<file path="src/rtl/mem_step_sequencer.sv">
// mem_step_sequencer
// Timed scan controller for the memory-to-VGA path. A free-running prescaler
// produces a one-cycle tick every TICK_DIV clocks while a scan is active. Each
// tick launches one req/ack read of the frame memory, stepping through
// addresses 0..DEPTH-1. Each returned word is registered onto oData with a
// one-cycle oDataValid pulse. Scans are one-shot or looping and can be
// aborted with iStop. oOverrun records a tick that arrives while a read is
// still outstanding; that tick is dropped.
module mem_step_sequencer #(
    parameter int TICK_DIV = 25000000,
    parameter int DEPTH    = 16,
    parameter int ADDR_W   = 4,
    parameter int DATA_W   = 8
) (
    input  logic              iClk,
    input  logic              iRst,
    input  logic              iStart,
    input  logic              iStop,
    input  logic              iLoop,
    output logic              oMemReq,
    output logic [ADDR_W-1:0] oMemAddr,
    input  logic              iMemAck,
    input  logic [DATA_W-1:0] iMemData,
    output logic [DATA_W-1:0] oData,
    output logic              oDataValid,
    output logic              oDone,
    output logic              oBusy,
    output logic              oOverrun
);

    localparam int                PRE_W     = (TICK_DIV > 1) ? $clog2(TICK_DIV) : 1;
    localparam logic [PRE_W-1:0]  PRE_LAST  = PRE_W'(TICK_DIV - 1);
    localparam logic [ADDR_W-1:0] ADDR_LAST = ADDR_W'(DEPTH - 1);

    typedef enum logic [1:0] {
        IDLE,
        WAIT_TICK,
        REQ
    } state_t;

    state_t            state;
    state_t            stateNext;
    logic [PRE_W-1:0]  presc;
    logic [PRE_W-1:0]  prescNext;
    logic [ADDR_W-1:0] addr;
    logic [ADDR_W-1:0] addrNext;
    logic              tick;
    logic              dataLoad;
    logic              doneNext;
    logic              overrunSet;
    logic              overrunClr;

    // Prescaler advance with an explicit wrap at TICK_DIV-1, so non-power-of-two
    // periods never rely on counter overflow.
    function automatic logic [PRE_W-1:0] prescStep(input logic [PRE_W-1:0] cur);
        return (cur == PRE_LAST) ? '0 : cur + 1'b1;
    endfunction

    // Address advance with an explicit wrap at DEPTH-1. DEPTH need not fill
    // the address space.
    function automatic logic [ADDR_W-1:0] addrStep(input logic [ADDR_W-1:0] cur);
        return (cur == ADDR_LAST) ? '0 : cur + 1'b1;
    endfunction

    // The tick exists only while a scan is active. The prescaler is pinned to 0 in IDLE.
    assign tick = (state != IDLE) && (presc == PRE_LAST);

    // Request and address are decoded straight from registered state, so they
    // stay stable for the whole time a read is outstanding.
    assign oMemReq  = (state == REQ);
    assign oMemAddr = addr;
    assign oBusy    = (state != IDLE);

    // Next-state, prescaler, address and output-event decode
    always_comb begin
        stateNext  = state;
        prescNext  = presc;
        addrNext   = addr;
        dataLoad   = 1'b0;
        doneNext   = 1'b0;
        overrunSet = 1'b0;
        overrunClr = 1'b0;

        case (state)
            IDLE: begin
                prescNext = '0;
                // A simultaneous stop vetoes the start.
                if (iStart && !iStop) begin
                    stateNext  = WAIT_TICK;
                    addrNext   = '0;
                    overrunClr = 1'b1;
                end
            end

            WAIT_TICK: begin
                prescNext = prescStep(presc);
                if (iStop) begin
                    stateNext = IDLE;
                    prescNext = '0;
                    addrNext  = '0;
                end else if (tick) begin
                    stateNext = REQ;
                end
            end

            REQ: begin
                // The prescaler keeps running during a read so the tick rate
                // never stretches with memory latency.
                prescNext = prescStep(presc);
                if (iStop) begin
                    // Abort wins over a same-cycle ack. The word is discarded.
                    stateNext = IDLE;
                    prescNext = '0;
                    addrNext  = '0;
                end else begin
                    // A tick that arrives with the read still pending is
                    // flagged and dropped. The next read waits for the following tick.
                    if (tick) begin
                        overrunSet = 1'b1;
                    end
                    if (iMemAck) begin
                        dataLoad = 1'b1;
                        if (addr == ADDR_LAST) begin
                            addrNext = addrStep(addr);
                            if (iLoop) begin
                                stateNext = WAIT_TICK;
                            end else begin
                                stateNext = IDLE;
                                prescNext = '0;
                                doneNext  = 1'b1;
                            end
                        end else begin
                            addrNext  = addrStep(addr);
                            stateNext = WAIT_TICK;
                        end
                    end
                end
            end

            default: begin
                stateNext = IDLE;
                prescNext = '0;
                addrNext  = '0;
            end
        endcase
    end

    // Control registers: FSM state, prescaler and scan address
    always_ff @(posedge iClk or posedge iRst) begin
        if (iRst) begin
            state <= IDLE;
            presc <= '0;
            addr  <= '0;
        end else begin
            state <= stateNext;
            presc <= prescNext;
            addr  <= addrNext;
        end
    end

    // Display register stage: captured word, valid/done pulses, sticky overrun
    always_ff @(posedge iClk or posedge iRst) begin
        if (iRst) begin
            oData      <= '0;
            oDataValid <= 1'b0;
            oDone      <= 1'b0;
            oOverrun   <= 1'b0;
        end else begin
            if (dataLoad) begin
                oData <= iMemData;
            end
            oDataValid <= dataLoad;
            oDone      <= doneNext;
            if (overrunClr) begin
                oOverrun <= 1'b0;
            end else if (overrunSet) begin
                oOverrun <= 1'b1;
            end
        end
    end

endmodule

</file>
<file path="config.mk">
export PLATFORM = ihp-sg13g2
export DESIGN_NAME = mem_step_sequencer
export DESIGN_NICKNAME = d
export VERILOG_FILES = /design/src/rtl/mem_step_sequencer.sv
export SDC_FILE = /design/constraint.sdc
export NUM_CORES = 1
export LEC_CHECK = 0
export BUFFER_PORTS_ARGS = -buffer_cell sg13g2_buf_4
export CAP_MARGIN = 5
export CORE_ASPECT_RATIO = 1.4
export CORE_MARGIN = 20
export CORE_UTILIZATION = 34
export CTS_BUF_LIST = sg13g2_buf_4 sg13g2_buf_8
export CTS_CLUSTER_DIAMETER = 50
export DETAILED_ROUTE_END_ITERATION = 8
export GPL_ROUTABILITY_DRIVEN = 0
export GPL_TIMING_DRIVEN = 0
export HOLD_SLACK_MARGIN = 0.06
export SYNTH_ARGS = -nofsm -noshare
export SYNTH_HDL_FRONTEND = slang
export SYNTH_SLANG_ARGS = --single-unit
</file>
<file path="constraint.sdc">
create_clock -name iClk -period 3 [get_ports iClk]
set_clock_uncertainty 0.2 [all_clocks]
set_input_delay 0.6 -clock iClk [delete_from_list [all_inputs] [get_ports iClk]]
set_output_delay 0.6 -clock iClk [all_outputs]
set_load 0.005 [all_outputs]
</file>
# Yosys cells after proc, flatten, opt, wreduce, memory -nomap -nowiden
# Index checks and enable logic that the tools add are counted.
[op_classes] reduce_logical=8 muxes=36 n_addsub=2 eq_ne=8
[op_table] op="$mux 25" n=6
[op_table] op="$pmux 25 s2" n=1
[op_table] op="$add 25x1->25 const B" n=1
[op_table] op="$eq 25x25->1 const B" n=1
[op_table] op="$mux 4" n=5
[op_table] op="$mux 1" n=16
[op_table] op="$mux 2" n=6
[op_table] op="$pmux 4 s3" n=1
[op_table] op="$pmux 2 s3" n=1
[op_table] op="$reduce_and 3->1" n=2
[op_table] op="$add 4x1->4 const B" n=1
[op_table] op="$eq 4x4->1 const B" n=1
[op_table] op="$ne 2x2->1 const B" n=2
[op_table] op="$reduce_bool 2->1" n=2
[op_table] op="$ne 3x2->1 const B" n=1
[op_table] op="$ne 3x3->1 const B" n=1
[op_table] op="$eq 2x1->1 const B" n=1
[op_table] op="$eq 2x2->1 const B" n=1
[op_table] op="$logic_and 1x1->1" n=2
[op_table] op="$logic_not 2->1" n=1
[op_table] op="$logic_not 1->1" n=1
[totals] input_bits=14 output_inout_bits=17 reg_bits=42 wordCells=61

# Depth between registers and ports, before layout
# Gate-level depths: netlist (run 1).
[depth] ltp_word=7 ltp_mapped=7 ltp_nobuf=5

# Worst setup path before layout (run 1)
# Ideal clock, no wire load.
[synth_timing] kind="input to register" from="input iStop" to="register oData[0]" setup_time_ns=0.122 required_time_ns=2.678 n_path_buf=1 cell_stages=5 slack_ns=1.439 arrival_ns=1.239 cell_sequence="nor2_1 -> nand2_1 -> nor2_1 -> buf_2 -> mux2_1"
[synth_via] elab_chain_cells=2
[synth_rtl] item="start, declared" line="18" rtl="input logic iStop,"
[synth_rtl] item="$mux 1" line="110" rtl="if (iStop) begin"
[synth_rtl] item="$mux 1" line="84" rtl="case (state)"
[synth_rtl] item="named net dataLoad" line="48" rtl="logic dataLoad;"
[synth_rtl] item="end signal, assigned" line="170" rtl="oData <= iMemData;"
[synth_rtl] item="end, declared" line="24" rtl="output logic [DATA_W-1:0] oData,"
# The timed path passes the listed nets, and every way through them passes these cells.
# A chain may end at the register's enable or synchronous reset.

# Worst setup path in the final report (run 1)
[layout_timing] from="register state[1]" to="output oMemReq"
[layout_via] elab_chain_cells=1
[layout_rtl] item="start, declared" line="41" rtl="state_t state;"
[layout_rtl] item="start signal, assigned" line="155" rtl="state <= stateNext;"
[layout_rtl] item="$eq 2x2->1" line="70" rtl="assign oMemReq = (state == REQ);"
[layout_rtl] item="end, declared" line="20" rtl="output logic oMemReq,"
# Every way passes these cells.

==> results of run 1 <==
## synth_stat cells
cell	n	area share (%)
nor4_1	1	0.30
a22oi_1	1	0.30
nor4_2	2	1.2
dfrbpq_1	42	56
nor3_1	2	0.49
and4_1	3	1.2
xor2_1	17	6.7
nor2_2	4	1.2
nor2b_1	5	1.2
buf_1	2	0.40
nor2_1	27	5.3
or4_1	1	0.40
nor3_2	1	0.44
xnor2_1	6	2.4
nand3b_1	2	0.69
nand2b_1	4	0.99
nand4_1	6	1.8
nand2_1	15	3.0
nand3_1	14	3.5
or2_1	2	0.49
and2_1	5	1.2
buf_4	1	0.40
buf_2	2	0.49
o21ai_1	7	1.7
a21oi_1	6	1.5
or3_1	2	0.69
mux2_1	9	4.4
inv_1	4	0.59
a21o_1	1	0.35
and3_1	2	0.69
## cell families after synthesis
group / count (synthesis)
simple gates: 98
flops: 42
xor+xnor: 23
compound gates: 15
mux: 9
buf+inv: 9
## registers in the layout, indices dropped and copies added, names as in the netlist
name,cells
oData,8
oDataValid,1
oDone,1
oMemAddr,4
oOverrun,1
presc,25
state,2
## cell type report
cell class	instances	area share (%)
clock buffers	9	3.001
inverters	4	0.5002
repair buffers	41	11.84
plain buffers	5	1.084
clock inverters	6	0.7503
flip-flops and latches	42	47.27
multi-input cells	145	35.56
## per-layer routing
| metal | part of all wire, % | vias to the layer above |
|---|---|---|
| Metal1 | - | 808 |
| Metal3 | 42 | 13 |
| Metal4 | 1.3 | 0 |
| Metal5 | 0 | - |
| Metal2 | 56 | 658 |
## power by group through the flow
stage	Sequential (mW)	Combinational, mW	Clock, mW
floorplan	0.768	0.0165	0
global placement	0.769	0.0319	0
detailed placement	0.769	0.0356	0
CTS	0.758	0.0359	0.255
global route	0.757	0.0392	0.278
finish	0.759	0.0351	0.245
## metrics by stage
stage               worst slack [ns]  total power, mW  util, %  hold slack [ns]
floorplan                      1.260           0.7849        -          0.08002
global placement              0.8807           0.8014    40.15          0.09261
detailed placement             1.056           0.8042    40.93          0.09588
CTS                            1.252            1.049    42.52           0.1084
global route                   1.181            1.074    42.52           0.1342
finish                         1.265            1.039    42.52           0.1026
## critical path: stages, from the launching register on
cell and delay, ns:
dfrbpq_1 0.19, buf_1 0.14, nor2b_1 0.22, buf_4 0.15
## worst max-delay path by stage
stage                                     from              endpoint
after floorplan                           iRst  oDataValid$_DFF_PP0_
after global placement                    iRst  oOverrun$_DFFE_PP0P_
after CTS                 state[1]$_DFFE_PP0P_               oMemReq
final                     state[1]$_DFFE_PP0P_               oMemReq
after detailed placement                 iStop  oData[6]$_DFFE_PP0P_
after global routing      state[1]$_DFFE_PP0P_               oMemReq
==> qor.yml, run 1 <==
floorplan:
  nWellTaps: 0
  chipWidth_um: 127.9
  rows: 31
  io_pins: 31
  die_h_um: 163
  core_sq_um: 10240
  start_util_pct: 35.89
  die_area_sq_um: 20840
power:
  leakage_nw: 388.6
  clock_power_share_pct: 23.6
  power_density_nw_per_um2: 238.6
  p_switching_mw: 0.1494
  combPwrFrac_pct: 3.4
  power.share.sequential_pct: 73.0
  ir_worst_vdd_mv: 1.882
  p_int_mw: 0.8889
  switching_share_pct: 14.38
setup_path:
  reg2reg_slack_ns: 1.31
  worstSetupEndpointType: "primary output"
  startpoint_type: "flop"
  crit_type: "flop to primary output"
  cp.required_ns: 2.20
  path_max_fanout: 8
  arrival_ns: 0.93
  r2r-end: "presc[20]$_DFF_PP0_"
  r2r-start: "presc[0]$_DFF_PP0_"
  ff2ff_path_depth: 7
grt:
  grt_max_degree: 9
  grt_pass1_wl_um: 9856
  grt_pass1_vias: 1578
  grt_usage_pct: 4.410
  use_metal4_pct: 0
  use_metal3_pct: 6.581
  top_usage_layer: "Metal2"
  antenna_found_initial: 0
  grt_overflow: 0
  metal2_usage_pct: 11.62
synthesis:
  yosys.area_share.simple_pct: 24.74
  synth.avg_cell_area_sq_um: 18.75
  netlist-cell-type-count: 30
  ys_seq_area_share_pct: 56.00
  syn-cell-area_sq_um: 3674
  synth_comb_area_leader: "simple AND/OR/NAND/NOR gates"
  yosys_warnings: 1
  muxShareOfSynthArea_pct: 4.444
  yosys.area_share.xor_xnor_pct: 9.087
  ys_ff_latch: 42
  synth_compound_area_share_pct: 3.851
  syn_inst: 196
  syn_nets: 210
timing:
  max_freq_mhz: 576.5
  worstMarginPinSlew_ns: 0.3135
  drv_slew: 0
  fin_crit_ns: 1.735
  setup_viol: 0
  relSlewSlack_pct: 87.50
  rsz0062_at_grt: "false"
  drv_fanout: 0
  finalHoldViolations: 0
  tns_ns: 0
  period_share_pct: 57.82
placed_design:
  place_inst: 237
  io_buffer_count: 30
  place_area_sq_um: 4189
  dpl.hpwl_um: 4474
layout:
  final_cell_mix: "dfrbpq_1 (42), buf_4 (40), nor2_1 (27)"
  multi_input_area_sq_um: 1548
  final_common_cell: "dfrbpq_1"
  finalInstanceArea_sq_um: 4353
  seq_area_sq_um: 2058
  nNetsFinal: 262
  syn_to_final_growth_pct: 18.47
  drive_gt1_share_pct: 19.44
  final-instance-count-excl-fill: 252
  diodes: 0
  fillers: 622
routing:
  dr_wl_metal3_um: 2517
  drtAntennaViolNets: 0
  viasPerCell: 5.869
  drcViolationCount: 0
  wl_metal4_um: 79
  vias: 1479
  drt_iter0_markers: 107
  metal2_length_um: 3366
  routedWlPerCell_um: 23.66
  dr.pass1.iters: 4
  wl_um: 5963
flow_run:
  max_cap_viol_count: 0
hold_path:
  holdPathEnd: "oOverrun$_DFFE_PP0P_"
  hp-class: "flop to flop"
  min_path_cells: 2
  hold_start: "oOverrun$_DFFE_PP0P_"
clock_network:
  cts_sinks: 42
  ctsHoldBuffers: 0
  ctsHtreeMaxLevel: 3
  cts_tree: "built"
  cts_root_buf: "buf_4"
  cts_buffers: 9
  clock_latency_ns: 0.23
  clk_pin_slew_ns: 0.04
  clk_path_buf_depth: 2
  postCtsSetupRepairBufs: 0
  ctsResizeCount: 0
status:
  status: "finished, final reports clean"
No activity file was read; power rests on OpenSTA's default activity.
==> inputs of run 2 (changes only) <==
Settings changed: ABC_AREA set to 1.
Clock period 3 ns to 1.65 ns, I/O delays scaled along.
==> qor.yml, run 2 <==
power:
  ir_worst_vdd_mv: 3.669  # was 1.882 mV
  totalPowerFinal_mw: 2.251  # was 1.039 mW
  power_density_nw_per_um2: 486.0  # was 238.6 nW/um^2
  leakage_nw: 356.4  # was 388.6 nW
routing:
  drcViolationCount: 0  # unchanged
  routedWlPerCell_um: 21.58  # was 23.66 um
  wl_metal4_um: 119  # was 79 um
  drt_iter0_markers: 79  # was 107
  drtAntennaViolNets: 0  # unchanged
  metal2_length_um: 3878  # was 3366 um
  vias: 1710  # was 1479
  dr.pass1.iters: 4  # unchanged
  wl_um: 6604  # was 5963 um
  dr_wl_metal3_um: 2606  # was 2517 um
  viasPerCell: 5.588  # was 5.869
timing:
  setup_viol: 6  # was 0
  drv_fanout: 0  # unchanged
  drv_slew: 0  # unchanged
  rsz0062_at_grt: "true"  # was false
  finalHoldViolations: 0  # unchanged
  fin_crit_ns: 1.715
  tns_ns: -0.2345  # was 0 ns
  relSlewSlack_pct: 90.74  # was 87.50%
  period_share_pct: 104.0
  worstMarginPinSlew_ns: 0.2322  # was 0.3135 ns
  setup_ws_ns: -0.06519  # was 1.265 ns
  max_freq_mhz: 583.0
grt:
  grt_max_degree: 9  # unchanged
  grt_pass1_wl_um: 10150  # was 9856 um
  antenna_found_initial: 0  # unchanged
  grt_usage_pct: 4.532  # was 4.410%
  grt_pass1_vias: 1682  # was 1578
  grt_overflow: 0  # unchanged
synthesis:
  syn-cell-area_sq_um: 3556  # was 3674 sq um
  ys_seq_area_share_pct: 57.86  # was 56.00%
  syn_inst: 217  # was 196
  syn_nets: 231  # was 210
  synth_top_area_share_pct: 57.86  # was 56.00%
  synth.avg_cell_area_sq_um: 16.39  # was 18.75 sq um
  synth_area_leader_cell: "dfrbpq_1"  # unchanged
  netlist-cell-type-count: 22  # was 30
  synthTopCellsByArea: "dfrbpq_1 (58%), nor2_1 (8.6%), nor3_1 (6.1%)"  # was dfrbpq_1 (56%), xor2_1 (6.7%), nor2_1 (5.3%)
  yosys_warnings: 1  # unchanged
  synth_ff_type: "dfrbpq_1"  # unchanged
  synthTopCellsByCount: "dfrbpq_1 (42), nor2_1 (42), inv_1 (32)"  # was dfrbpq_1 (42), nor2_1 (27), xor2_1 (17)
  ys_ff_latch: 42  # unchanged
floorplan:
  io_pins: 31  # unchanged
  start_util_pct: 35.32  # was 35.89%
  chipWidth_um: 126.4  # was 127.9 um
  die_area_sq_um: 20360  # was 20840 sq um
  core_sq_um: 10070  # was 10240 sq um
  rows: 31  # unchanged
  nWellTaps: 0  # unchanged
  die_h_um: 161.0  # was 163 um
clock_network:
  cts_tree: "built"  # unchanged
  ctsHoldBuffers: 0  # unchanged
  cts_buffers: 9  # unchanged
  cts_root_buf: "buf_4"  # unchanged
  clock_latency_ns: 0.23  # about the same
  cts_sinks: 42  # unchanged
  ctsHtreeMaxLevel: 3  # unchanged
  clk_pin_slew_ns: 0.04  # about the same
  clk_path_buf_depth: 2  # unchanged
setup_path:
  worstSetupEndpointType: "flop"  # was primary output
  cp.required_ns: 1.56  # was 2.20 ns
  startpoint_type: "flop"  # unchanged
  arrival_ns: 1.62  # was 0.93 ns
  path_max_fanout: 5  # was 8
  crit_type: "flop to flop"  # was flop to primary output
layout:
  final_common_cell: "buf_4"  # was dfrbpq_1
  multi_input_area_sq_um: 1384  # was 1548 sq um
  top_register: "presc"  # unchanged
  syn_to_final_growth_pct: 30.26  # was 18.47%
  seq_area_sq_um: 2063  # was 2058 sq um
  drive_gt1_share_pct: 27.78  # was 19.44%
  fillers: 626  # was 622
  final_cell_mix: "buf_4 (40), dfrbpq_1 (39), buf_1 (37)"  # was dfrbpq_1 (42), buf_4 (40), nor2_1 (27)
  largest_reg_flops: 25  # unchanged
  diodes: 0  # unchanged
  nNetsFinal: 316  # was 262
status:
  status: "finished, violations left"  # was finished, final reports clean
  violations: "setup timing"
placed_design:
  pre_cts_ws_ns: -0.3800  # was 1.056 ns
  io_buffer_count: 30  # unchanged
  dpl.hpwl_um: 4801  # was 4474 um
flow_run:
  max_cap_viol_count: 0  # unchanged
hold_path:
  hp-class: "flop to flop"  # unchanged
-- run 2: path summary, 6_finish.rpt --
kind / from / endpoint / slack [ns] / cells after the start
worst min-delay path: oOverrun$_DFFE_PP0P_ / oOverrun$_DFFE_PP0P_ / 0.09 / 2
worst max-delay path: presc[1]$_DFF_PP0_ / presc[24]$_DFF_PP0_ / -0.07 / 11
worst max register to register: presc[1]$_DFF_PP0_ / presc[24]$_DFF_PP0_ / -0.07 / 11
min in group asynchronous: iRst / presc[22]$_DFF_PP0_ / 0.29 / 3
worst min register to register: oOverrun$_DFFE_PP0P_ / oOverrun$_DFFE_PP0P_ / 0.09 / 2
max in group asynchronous: iRst / oMemAddr[3]$_DFFE_PP0P_ / 0.40 / 5
-- run 2: layout make-up --
| class | count | area share (%) |
|---|---|---|
| Multi-Input combinational cell | 139 | 29.89 |
| Clock buffer | 9 | 2.820 |
| Clock inverter | 6 | 0.7051 |
| Buffer | 3 | 0.5484 |
| Sequential cell | 42 | 44.54 |
| Inverter | 33 | 4.152 |
| Timing Repair Buffer | 74 | 17.35 |
-- run 2: cells by family (layout without fill, tap and decap cells) --
group / count (synthesis) / count (layout) / share of synthesized area (%)
simple gates: 118 / 118 / 29.03
flops: 42 / 42 / 57.86
buf+inv: 36 / 125 / 5.714
compound gates: 13 / 13 / 3.316
mux: 8 / 8 / 4.082
-- run 2: power by group --
part	total (mW)	internal [mW]	switching (mW)
combinational	0.317	0.160	0.157
clock	0.440	0.211	0.229
sequential	1.49	1.46	0.0309
-- run 2: what timing repair did --
item / 4_1_cts / 5_1_grt
resized for setup: 18 / 20
endpoints found under the setup margin: 24 / 30
pin swaps: 10 / 16
setup buffers: 19 / 16
-- run 2: stage by stage --
| stage | hold slack (ns) | area (sq um) | instances | util, % |
|---|---|---|---|---|
| floorplan | 0.04733 | 3558 | 217 | - |
| CTS | 0.08213 | 4442 | 291 | 44.12 |
| global placement | 0.05765 | 3993 | 247 | 39.66 |
| finish | 0.08708 | 4632 | 306 | 46.01 |
| global route | 0.06717 | 4632 | 306 | 46.01 |
| detailed placement | 0.06000 | 4066 | 257 | 40.39 |
-- run 2: critical path, stage by stage (launching register included) --
cell      delay (ns)
dfrbpq_2        0.20
nand3_1         0.13
nor3_2          0.11
nand4_1         0.10
buf_2           0.11
nor3_2          0.08
nand4_1         0.10
buf_2           0.11
nor3_2          0.15
nand3_1         0.14
nand2_1         0.07
nor2b_2         0.10
-- run 2: metal layers --
layer   GRT usage (%)  share of wire [%]
Metal2          12.20                 59
Metal5              0                  0
Metal3          6.602                 39
Metal4              0                1.8
